--- src/rtl/pw_domain_seq.sv ---
// Power-domain sequencer: isolates, saves, switches off, and brings a switched
// power domain back up through restore, reset and de-isolation. A single
// 8-bit down-counter times the isolation hold, the domain reset hold and the
// power-switch acknowledge timeout. All outputs are registered state decodes.
module pw_domain_seq #(
  parameter int ISO_DLY    = 4,
  parameter int RST_CYC    = 3,
  parameter int SW_TIMEOUT = 16
) (
  input  logic clk,
  input  logic rst,
  input  logic pd_down_req,
  input  logic pd_up_req,
  input  logic pwr_sw_ack,
  input  logic err_clr,
  output logic pwr_sw_en,
  output logic iso_en,
  output logic save,
  output logic restore,
  output logic dom_rst,
  output logic pd_on,
  output logic busy,
  output logic done,
  output logic err
);

  typedef enum logic [3:0] {
    ST_ON,
    ST_ISO,
    ST_SAVE,
    ST_SW_OFF,
    ST_OFF,
    ST_SW_ON,
    ST_RESTORE,
    ST_DRST,
    ST_DEISO,
    ST_ERR
  } pwState_e;

  localparam logic [7:0] IsoLoad = 8'(ISO_DLY);
  localparam logic [7:0] RstLoad = 8'(RST_CYC);
  localparam logic [7:0] SwLoad  = 8'(SW_TIMEOUT);

  pwState_e   state;
  pwState_e   nxtState;
  logic [7:0] cnt;
  logic [7:0] nxtCnt;
  logic       nxtDone;

  // Next-state, counter reload/decrement and completion-pulse decode.
  always_comb begin
    // NOTE: every variable gets a default first so no path leaves it
    // unassigned; an unassigned path would infer a latch.
    nxtState = state;
    nxtCnt   = (cnt != 8'd0) ? cnt - 8'd1 : 8'd0;

    case (state)
      ST_ON: begin
        // Down is the only request honoured here, so a simultaneous up
        // request is simply ignored.
        if (pd_down_req) nxtState = ST_ISO;
      end
      ST_ISO: begin
        if (cnt <= 8'd1) nxtState = ST_SAVE;
      end
      ST_SAVE: begin
        nxtState = ST_SW_OFF;
      end
      ST_SW_OFF: begin
        // Acknowledge is tested first so it wins over an expiring timeout.
        if (!pwr_sw_ack)       nxtState = ST_OFF;
        else if (cnt <= 8'd1)  nxtState = ST_ERR;
      end
      ST_OFF: begin
        if (pd_up_req) nxtState = ST_SW_ON;
      end
      ST_SW_ON: begin
        if (pwr_sw_ack)        nxtState = ST_RESTORE;
        else if (cnt <= 8'd1)  nxtState = ST_ERR;
      end
      ST_RESTORE: begin
        nxtState = ST_DRST;
      end
      ST_DRST: begin
        if (cnt <= 8'd1) nxtState = ST_DEISO;
      end
      ST_DEISO: begin
        nxtState = ST_ON;
      end
      ST_ERR: begin
        if (err_clr) nxtState = ST_OFF;
      end
      default: begin
        nxtState = ST_ON;
      end
    endcase

    // Counter reloads on every state entry with the budget of the new state.
    if (nxtState != state) begin
      case (nxtState)
        ST_ISO:              nxtCnt = IsoLoad;
        ST_DRST:             nxtCnt = RstLoad;
        ST_SW_OFF, ST_SW_ON: nxtCnt = SwLoad;
        default:             nxtCnt = 8'd0;
      endcase
    end

    nxtDone = ((state == ST_DEISO)  && (nxtState == ST_ON)) ||
              ((state == ST_SW_OFF) && (nxtState == ST_OFF));
  end

  // State, counter and registered output decode with synchronous reset.
  always_ff @(posedge clk) begin
    // NOTE: sequential state uses non-blocking assignments so every flop
    // samples pre-edge values regardless of statement order.
    if (rst) begin
      state     <= ST_ON;
      cnt       <= 8'd0;
      pwr_sw_en <= 1'b1;
      iso_en    <= 1'b0;
      save      <= 1'b0;
      restore   <= 1'b0;
      dom_rst   <= 1'b0;
      pd_on     <= 1'b1;
      busy      <= 1'b0;
      done      <= 1'b0;
      err       <= 1'b0;
    end else begin
      state <= nxtState;
      cnt   <= nxtCnt;
      done  <= nxtDone;

      // Outputs decode the state being entered so they line up with it.
      pwr_sw_en <= 1'b1;
      iso_en    <= 1'b1;
      save      <= 1'b0;
      restore   <= 1'b0;
      dom_rst   <= 1'b0;
      pd_on     <= 1'b0;
      busy      <= 1'b1;
      err       <= 1'b0;

      case (nxtState)
        ST_ON: begin
          iso_en <= 1'b0;
          pd_on  <= 1'b1;
          busy   <= 1'b0;
        end
        ST_SAVE: begin
          save <= 1'b1;
        end
        ST_SW_OFF: begin
          pwr_sw_en <= 1'b0;
        end
        ST_OFF: begin
          pwr_sw_en <= 1'b0;
          dom_rst   <= 1'b1;
          busy      <= 1'b0;
        end
        ST_SW_ON: begin
          dom_rst <= 1'b1;
        end
        ST_RESTORE: begin
          restore <= 1'b1;
          dom_rst <= 1'b1;
        end
        ST_DRST: begin
          dom_rst <= 1'b1;
        end
        ST_ERR: begin
          pwr_sw_en <= 1'b0;
          dom_rst   <= 1'b1;
          busy      <= 1'b0;
          err       <= 1'b1;
        end
        default: begin
        end
      endcase
    end
  end

endmodule

--- config.mk ---
export PLATFORM = ihp-sg13g2
export DESIGN_NAME = pw_domain_seq
export DESIGN_NICKNAME = d
export VERILOG_FILES = /design/src/rtl/pw_domain_seq.sv
export SDC_FILE = /design/constraint.sdc
export NUM_CORES = 1
export LEC_CHECK = 0
export ABC_CLOCK_PERIOD_IN_PS = 1400
export BUFFER_PORTS_ARGS = -buffer_cell sg13g2_buf_2
export CAP_MARGIN = 30
export CORE_MARGIN = 18
export CORE_UTILIZATION = 45
export DETAILED_ROUTE_END_ITERATION = 12
export GPL_TIMING_DRIVEN = 0
export PLACE_DENSITY_LB_ADDON = 0.2
export REMOVE_ABC_BUFFERS = 1
export SYNTH_ARGS = -nofsm -noshare
export SYNTH_HDL_FRONTEND = slang
export SYNTH_SLANG_ARGS = --single-unit
--- constraint.sdc ---
create_clock -name clk -period 1.4 [get_ports clk]
set_input_delay 0.21 -clock clk [delete_from_list [all_inputs] [get_ports clk]]
set_output_delay 0.21 -clock clk [all_outputs]
set_load 0.03 [all_outputs]
==> results_dict.tcl, run 1 <==
set metrics [dict create \
    reg2reg_from "state[1]" \
    pre_cts_ws_ns -0.353 \
    arrival_ns 1.42 \
    power.switching_uw 741 \
    share_comb_of_total_power_pct 43.2 \
    insertion_delay_ns 0.19 \
    slew_headroom_pct 86.9 \
    crit_chain "buf_1, nand2b_1, nor2_1, o21ai_1, nand4_1, mux2_2, mux2_1" \
    grt_pass1_wl_um 6420 \
    initial_core_util_pct 47.0 \
    reg2reg_slack_ns 0.06 \
    globalplace.congestion 0.454 \
    io_buffers 14 \
    synth_comb_area_leader "simple AND/OR/NAND/NOR gates" \
    path_clk_slew_ns 0.04 \
    row_count 18 \
    hold_buffers 0 \
    pwr-share-seq_pct 45.0 \
    finalSetupViolations 0 \
    die_area_um2 11400 \
    powerDensity_nw_per_um2 847 \
    wl_um 4100 \
    viasPerCell 5.94 \
    setup_ws_ns 0.0581 \
    synth-xor-area-share_pct 3.86 \
    slew_violations 0 \
    grt.total_usage_pct 5.21 \
    netlist_top_cells_area "dfrbpq_1 46%, o21ai_1 5.2%, nor2_1 4.8%, nor3_1 4.0%, nand2b_1 3.6%" \
    die_x_um 107 \
    wl_metal4_um 319 \
    ys_ff_latch 21 \
    tightestPinTransition_ns 0.328 \
    critical_path_class "flop to flop" \
    synth_area_um2 2260 \
    synth_flop_cell "dfrbpq_1" \
    critical_path_required_ns 1.48 \
    crit_path_max_incr_delay_ns 0.25 \
    route.metal3.wl_um 1870 \
    fin_nets 203 \
    whs_ns 0.206 \
    htreeDepth 2 \
    hold_class "primary input to flop" \
    synth_compound_area_share_pct 13.0 \
    cp_max_fo 8 \
    cp-end-kind "flop" \
    multi_input_area_um2 1110 \
    status "finished clean" \
    synth_seq_area_share_pct 45.6 \
    cts-root-buf "buf_4" \
    die_height_um 107 \
    yosys.area_share.simple_pct 28.5 \
    critPathLaunch "state[1]" \
    regArea_um2 1030 \
    swShare_pct 31.8 \
    finalPower_mw 2.33 \
    drt_drc_violations_left 0 \
    route.vias.total 1177 \
    r2r-end "cnt[4]" \
    timing.final.hold_violations 0 \
    grt_max_degree 9 \
    core_area_um2 4800 \
    wl_metal2_um 1910 \
    cts_sinks 21 \
    synth.mux.area_fraction_pct 2.41 \
    syn_to_final_growth_pct 21.6 \
    cp_slowest_cell "mux2_2" \
    cts_tree "done" \
    antenna_found_initial 0 \
    drv_fanout 0 \
    peakVddDrop_v 0.0108 \
    synth_top_area_share_pct 45.6 \
    r2r_cells 7 \
    cap_violations 0 \
    avgRoutedWirePerCell_um 20.7 \
    synthCells 141 \
    yosysTopAreaCell "dfrbpq_1" \
    start_kind "flop" \
    dp.final_hpwl_um 2840 \
    final_util_pct 57.2 \
    gr-total-overflow 0 \
    avgSynthCellArea_um2 16.0 \
    finalCriticalPeriod_ns 1.34 \
    cts_made_buffers 5 \
    num_antenna_cells 0 \
    fin_crit_sh_pct 95.8 \
    skew_ns 0.00374 \
    power.leakage_nw 141 \
    firstDrtPassIters 4 \
    synth_cell_types 32 \
    grt_pass1_vias 1129 \
    setup_tns_ns 0 \
    clock_path_buffers 2 \
    final_layout_size_suffix_gt1_share_pct 20.7 \
    clockPowerShare_pct 11.8 \
    synth_warnings 1 \
    taps 0 \
    max_freq_mhz 745 \
    p_int_mw 1.58 \
    drtAntennaViolNets 0 \
    drt_first_iter_violations 156 \
    fillers 267 \
    holdPathStages 3 \
    crit_end "cnt[4]" \
    io_pins 15 \
]
[through the flow]
stage	instances	instance area (um2)
floorplan	154	2290
global placement	168	2410
detailed placement	176	2470
CTS	192	2640
global route	198	2750
finish	198	2750
[cells by family after synthesis]
group           after synthesis
mux                           3
simple gates                 69
xor+xnor                      6
other cells                   1
buf+inv                      12
compound gates               29
flops                        21
[sequential cells by signal (all words and copies together), names as in the netlist]
signal     cells
dom_rst        1
busy           1
save           1
pwr_sw_en      1
state          4
cnt            8
iso_en         1
restore        1
pd_on          1
err            1
done           1
[per-layer routing]
layer	global-route usage (%)	part of all wire, %	up-vias
Metal3	8.11	45	63
Metal2	13.3	46	517
Metal1	-	-	595
Metal4	0.0864	7.8	2
Metal5	0	0.19	-
[power by group through the flow]
stage / Combinational, mW / Sequential (mW) / Clock [mW]
finish: 1.00 / 1.05 / 0.274
detailed placement: 0.821 / 1.05 / 0
global route: 1.10 / 1.05 / 0.306
global placement: 0.758 / 1.09 / 0
floorplan: 0.544 / 1.12 / 0
CTS: 0.908 / 1.04 / 0.285
[synth_stat cells (2+ instances only)]
master / number
dfrbpq_1: 21
nor2_1: 15
o21ai_1: 13
nor3_1: 10
nand2b_1: 9
a21oi_1: 8
nor2b_1: 6
and2_1: 5
inv_1: 5
nand2_1: 5
nand3_1: 5
xnor2_1: 5
a21o_1: 3
and3_1: 3
buf_8: 3
mux2_1: 3
nand4_1: 3
a221oi_1: 2
a22oi_1: 2
buf_4: 2
nand3b_1: 2
[critical path, delay by kind of cell (launching register included)]
kind	cells	cell delay (ns)
AO/OA/AOI/OAI	1	0.15
buffers and inverters	1	0.10
flip-flops	1	0.19
multiplexers	2	0.43
AND/OR/NAND/NOR	3	0.37
[layout make-up]
type,instances,area share [%]
clock inverters,3,0.595
repair buffers,36,12.1
multi-input cells,107,40.4
clock buffers,5,2.64
tie cells,21,5.55
flip-flops and latches,21,37.7
inverters,5,1.06
[cell usage in the layout (no fill, tap or decap), types with 7 or more instances in the layout]
cell	count
a21oi_1	8
dfrbpq_1	18
nor3_1	9
buf_4	8
o21ai_1	13
nand2b_1	8
buf_1	14
tiehi	21
inv_1	7
nor2_1	15
buf_2	18
[worst min path at each step]
stage | startpoint | end | slack [ns]
floorplan | rst | busy | 0.26
global placement | cnt[7] | cnt[7] | 0.29
detailed placement | cnt[7] | cnt[7] | 0.31
CTS | pd_down_req | cnt[2] | 0.20
global route | pd_down_req | cnt[2] | 0.21
finish | pd_down_req | cnt[2] | 0.21
[repair_timing]
| action | in CTS | in global routing |
|---|---|---|
| endpoints found under the setup margin | 15 | 14 |
| gates resized for setup | 7 | 15 |
| pin swaps | 3 | 8 |
| setup buffers | 8 | 6 |
Note: power is estimated with default switching activity, not from simulation.
==> inputs of run 2 (changes only) <==
ABC_CLOCK_PERIOD_IN_PS = 1600   (was 1400)
clock period = 1.6 ns   (was 1.4 ns; I/O delays follow)
==> run 2 against run 1 <==
Compared with the run above:
- clock-buffer cell count did not move
- final cell count shrank 4.5%
- sequential share of layout area increased by 1.9 points
- non-clock buffer count decreased by 9
- fmax is 12% lower
- largest cell class unchanged
- critical path depth stayed put
- core utilization shrank 3.1 points
- flip-flop and latch count stayed put
- largest power group unchanged
- first-iteration DRC count shrank 30%
- worst hold slack gained 0.027 ns
==> results_dict.tcl, run 2 (synthesized netlist as in run 1, its figures left out) <==
set metrics [dict create \
    row_count 18 \
    final_cell_mix "21 x dfrbpq_1, 21 x tiehi, 15 x nor2_1, 15 x buf_2, 13 x o21ai_1" \
    share_comb_of_total_power_pct 39.9 \
    cts-root-buf "buf_4" \
    largest_reg_flops 8 \
    timing.final.hold_violations 0 \
    slew_headroom_pct 86.9 \
    grt.total_usage_pct 5.02 \
    critical_path_class "flop to flop" \
    start_kind "flop" \
    top_regs "cnt (8), state (4)" \
    dp.final_hpwl_um 2840 \
    cts_made_buffers 5 \
    die_height_um 107 \
    cap_violations 0 \
    peakVddDrop_v 0.00524 \
    taps 0 \
    top_register "cnt" \
    finalSetupViolations 0 \
    route.vias.total 1115 \
    metal2_usage_pct 12.5 \
    swShare_pct 32.3 \
    htreeDepth 2 \
    grt-busiest-layer "Metal2" \
    final_layout_size_suffix_gt1_share_pct 12.7 \
    gr-total-overflow 0 \
    tightestPinTransition_ns 0.329 \
    antenna_found_initial 0 \
    grt_util_metal4_pct 0.130 \
    pre_cts_ws_ns -0.153 \
    initial_core_util_pct 47.0 \
    post_cts_resized 0 \
    num_antenna_cells 0 \
    p_int_mw 1.30 \
    power.switching_uw 620 \
    grt_pass1_vias 1100 \
    slew_violations 0 \
    instances_no_fill 189 \
    io_buffers 14 \
    die_area_um2 11400 \
    avgRoutedWirePerCell_um 20.7 \
    critPathLaunch "state[0]" \
    globalplace.congestion 0.454 \
    insertion_delay_ns 0.19 \
    grt.metal3_usage_pct 7.98 \
    placed_cells 176 \
    drt_first_iter_violations 109 \
    hold_start "pd_down_req" \
    grt_pass1_wl_um 6170 \
    cts_tree "done" \
    critical_path_required_ns 1.68 \
    wl_um 3910 \
    max_freq_mhz 657 \
    powerDensity_nw_per_um2 739 \
    viasPerCell 5.90 \
    drv_fanout 0 \
    drtAntennaViolNets 0 \
    die_x_um 107 \
    path_clk_slew_ns 0.04 \
    cts_sinks 21 \
    drt_drc_violations_left 0 \
    arrival_ns 1.60 \
    firstDrtPassIters 4 \
    fin_crit_sh_pct 95.1 \
    pwr-share-seq_pct 47.6 \
    power.leakage_nw 148 \
    io_pins 15 \
    finalCriticalPeriod_ns 1.52 \
    clockPowerShare_pct 12.5 \
    cp_max_fo 8 \
    skew_ns 0.00289 \
    reg2reg_slack_ns 0.08 \
    reg2reg_from "state[0]" \
    fillers 280 \
    status "finished clean" \
    core_area_um2 4800 \
    cp-end-kind "flop" \
    syn_to_final_growth_pct 15.1 \
    setup_ws_ns 0.0783 \
    fin_nets 194 \
    grt_max_degree 9 \
    clock_path_buffers 2 \
    hold_class "primary input to flop" \
    hold_buffers 0 \
]
-- run 2: cell types whose count changed in the layout (fill, tap and decap cells not counted), sizes merged --
cell,change
buf,-9
-- run 2: cell type report --
cell class,count,area (um2),area share [%]
clock buffer,5,72.6,2.79
inverter,5,27.2,1.05
sequential,21,1030,39.6
multi-input combinational,107,1080,41.5
timing repair buffer,27,223,8.59
clock inverter,3,16.3,0.628
tie,21,152,5.87
-- run 2: worst paths after layout --
kind,to,cells after the start
worst min-delay path,cnt[2],3
worst min register to register,cnt[7],2
worst max-delay path,cnt[4],7
worst max register to register,cnt[4],7
-- run 2: power groups by stage --
| stage | logic [mW] | clock network, mW | registers [mW] |
|---|---|---|---|
| after floorplan | 0.476 | 0 | 0.982 |
| after global placement | 0.663 | 0 | 0.949 |
| after detailed placement | 0.719 | 0 | 0.922 |
| after CTS | 0.749 | 0.250 | 0.913 |
| after global routing | 0.844 | 0.267 | 0.921 |
| final | 0.765 | 0.240 | 0.915 |
-- run 2: stage by stage --
stage / utilization, % / cell area [um2] / hold slack [ns] / total power, mW / setup TNS, ns
floorplan: - / 2290 / 0.268 / 1.46 / 0
global placement: 50.3 / 2410 / 0.286 / 1.61 / -0.848
detailed placement: 51.5 / 2470 / 0.313 / 1.64 / -0.792
CTS: 53.6 / 2570 / 0.230 / 1.91 / 0
global route: 54.1 / 2600 / 0.243 / 2.03 / -0.000132
finish: 54.1 / 2600 / 0.233 / 1.92 / 0
-- run 2: worst max-delay path, stage by stage, from the launching register on --
cell	delay, ns
dfrbpq_1	0.21
buf_1	0.16
nor2b_1	0.14
a22oi_1	0.11
a21o_1	0.14
nand4_1	0.17
mux2_1	0.28
mux2_1	0.20
-- run 2: per-layer routing --
layer,part of all wire [%],routed length [um]
Metal2,48,1890
Metal4,4.9,193
Metal5,0,0
Metal3,47,1830
-- run 2: what timing repair did --
item,in CTS,in global routing
pin swaps,0,1
endpoints found under the setup margin,8,4
cloned,0,0
setup buffers,2,3
==> inputs of run 3 (changes only) <==
--- a/config.mk
+++ b/config.mk
@@ -10,9 +10,10 @@
 export CAP_MARGIN = 30
 export CORE_MARGIN = 18
-export CORE_UTILIZATION = 45
+export CORE_UTILIZATION = 41
 export DETAILED_ROUTE_END_ITERATION = 12
 export GPL_TIMING_DRIVEN = 0
 export PLACE_DENSITY_LB_ADDON = 0.2
 export REMOVE_ABC_BUFFERS = 1
+export SLEW_MARGIN = 25
 export SYNTH_ARGS = -nofsm -noshare
 export SYNTH_HDL_FRONTEND = slang
==> constraint.sdc (replaced) <==
create_clock -name clk -period 1.6 [get_ports clk]
set_input_delay 0.16 -clock clk [delete_from_list [all_inputs] [get_ports clk]]
set_output_delay 0.16 -clock clk [all_outputs]
set_load 0.03 [all_outputs]
==> run 3 against run 2 <==
Compared with the run above:
- wire length is 4.0% lower
- fmax is 1.4% higher
- via count is 1.9% lower
- largest power group unchanged
- final area hardly changed
- non-clock buffer count is 1 lower
- clock-buffer cell count stayed put
- worst hold slack worse by 0.088 ns
- highest routed layer unchanged
==> results_dict.tcl, run 3 (synthesized netlist as in run 1, its figures left out) <==
set metrics [dict create \
    io_buffers 14 \
    start_kind "flop" \
    avgRoutedWirePerCell_um 20.0 \
    regArea_um2 1030 \
    num_antenna_cells 0 \
    cts_tree "done" \
    crit_path_max_incr_delay_ns 0.26 \
    core_area_um2 5310 \
    insertion_delay_ns 0.19 \
    grt_pass1_vias 1063 \
    reg2reg_slack_ns 0.1 \
    hold_class "primary input to flop" \
    cp.buffers_inverters 2 \
    crit_chain "buf_1, inv_1, nor3_1, o21ai_1, nand4_1, mux2_2, mux2_1" \
    setup_tns_ns 0 \
    viasPerCell 5.82 \
    finalSetupViolations 0 \
    peakVddDrop_v 0.00736 \
    drtAntennaViolNets 0 \
    drt_first_iter_violations 106 \
    taps 0 \
    row_count 19 \
    die_area_um2 12100 \
    critical_path_class "flop to flop" \
    final_layout_size_suffix_gt1_share_pct 13.8 \
    initial_core_util_pct 42.5 \
    gr-total-overflow 0 \
    reg2reg_from "state[3]" \
    tightestPinTransition_ns 0.313 \
    wl_um 3750 \
    metal2_usage_pct 11.2 \
    cts_made_buffers 5 \
    fillers 341 \
    clock_path_buffers 2 \
    antenna_found_initial 0 \
    io_pins 15 \
    slew_violations 0 \
    die_x_um 110 \
    grt_pass1_wl_um 6110 \
    post_dp_cell_area_um2 2470 \
    power.leakage_nw 175 \
    drt_drc_violations_left 0 \
    instances_no_fill 188 \
    hold_buffers 0 \
    grt_max_degree 9 \
    htreeDepth 2 \
    slew_headroom_pct 87.5 \
    final_cell_mix "21 x dfrbpq_1, 21 x tiehi, 15 x nor2_1, 15 x buf_2, 13 x o21ai_1" \
    route.vias.total 1094 \
    fin_nets 193 \
    cap_violations 0 \
    max_freq_mhz 666 \
    syn_to_final_growth_pct 15.2 \
    r2r-end "cnt[4]" \
    top_regs "cnt (8), state (4)" \
    grt.metal3_usage_pct 7.37 \
    multi_input_area_um2 1080 \
    path_clk_slew_ns 0.04 \
    placed_cells 176 \
    arrival_ns 1.57 \
    die_height_um 110 \
    fin_area_um2 2600 \
    hold_start "pd_down_req" \
    cp_slowest_cell "mux2_2" \
    critical_path_required_ns 1.67 \
    largest_reg_flops 8 \
    dp.final_hpwl_um 2830 \
    holdPathStages 3 \
    drv_fanout 0 \
    firstDrtPassIters 4 \
    cts_sinks 21 \
    finalCriticalPeriod_ns 1.50 \
    cp_top_family "multiplexers" \
    r2r_cells 7 \
    timing.final.hold_violations 0 \
    min_to "cnt[2]" \
    powerDensity_nw_per_um2 739 \
    skew_ns 0.00279 \
    grt_util_metal4_pct 0.199 \
    top_register "cnt" \
    fin_crit_sh_pct 93.8 \
    grt-busiest-layer "Metal2" \
    cp-end-kind "flop" \
    cp_max_fo 8 \
    globalplace.congestion 0.456 \
    status "finished clean" \
    cts-root-buf "buf_4" \
    grt.total_usage_pct 4.57 \
]
==> run 3: changes by cell type in the layout (fill, tap and decap cells not counted) <==
| cell | previous run | this run |
|---|---|---|
| buf_4 | 5 | 6 |
| mux2_1 | 3 | 2 |
| buf_1 | 12 | 10 |
| mux2_2 | 0 | 1 |
==> run 3: metal layers <==
layer | vias to the layer above | wire length, um
Metal5 | - | 0
Metal4 | 0 | 140
Metal3 | 24 | 1640
Metal2 | 494 | 1970
Metal1 | 576 | -
==> run 3: what timing repair did <==
item,4_1_cts,5_1_grt
gates resized for setup,0,3
setup endpoints to repair,9,8
pin swaps,1,2
setup buffers,1,3
==> run 3: cell type report <==
cell class                      instances  area share [%]
Inverter                                5            1.05
Timing Repair Buffer                   26            8.58
Multi-Input combinational cell        107            41.5
Sequential cell                        21            39.6
Tie cell                               21            5.86
Clock buffer                            5            2.79
Clock inverter                          3           0.628
==> run 3: stage by stage <==
step	hold slack, ns	setup WS (ns)	power (mW)	util [%]
after floorplan	0.213	0.109	1.46	-
after detailed placement	0.284	-0.185	1.65	46.5
after global placement	0.279	-0.190	1.62	45.5
after global routing	0.137	-0.0174	2.05	49.0
final	0.145	0.0991	1.92	49.0
after CTS	0.141	0.0626	1.90	48.4
==> run 3: worst max path at each step <==
stage,from,end,slack (ns),depth (start not counted)
floorplan,cnt[3],cnt[4],0.11,6
global placement,cnt[2],cnt[4],-0.19,6
detailed placement,cnt[2],cnt[4],-0.19,6
CTS,cnt[3],cnt[4],0.06,6
global route,state[0],pd_on,-0.02,8
finish,state[3],cnt[4],0.1,7
==> run 3: report_power, final <==
| group | internal, mW | switching [mW] | total (mW) |
|---|---|---|---|
| clock | 0.121 | 0.122 | 0.243 |
| combinational | 0.321 | 0.445 | 0.766 |
| sequential | 0.870 | 0.0413 | 0.911 |
| total | 1.31 | 0.609 | 1.92 |
==> run 3: tightest hold or removal path: stages <==
cell,delay (ns)
buf_2,0.06
nand3_1,0.04
o21ai_1,0.04
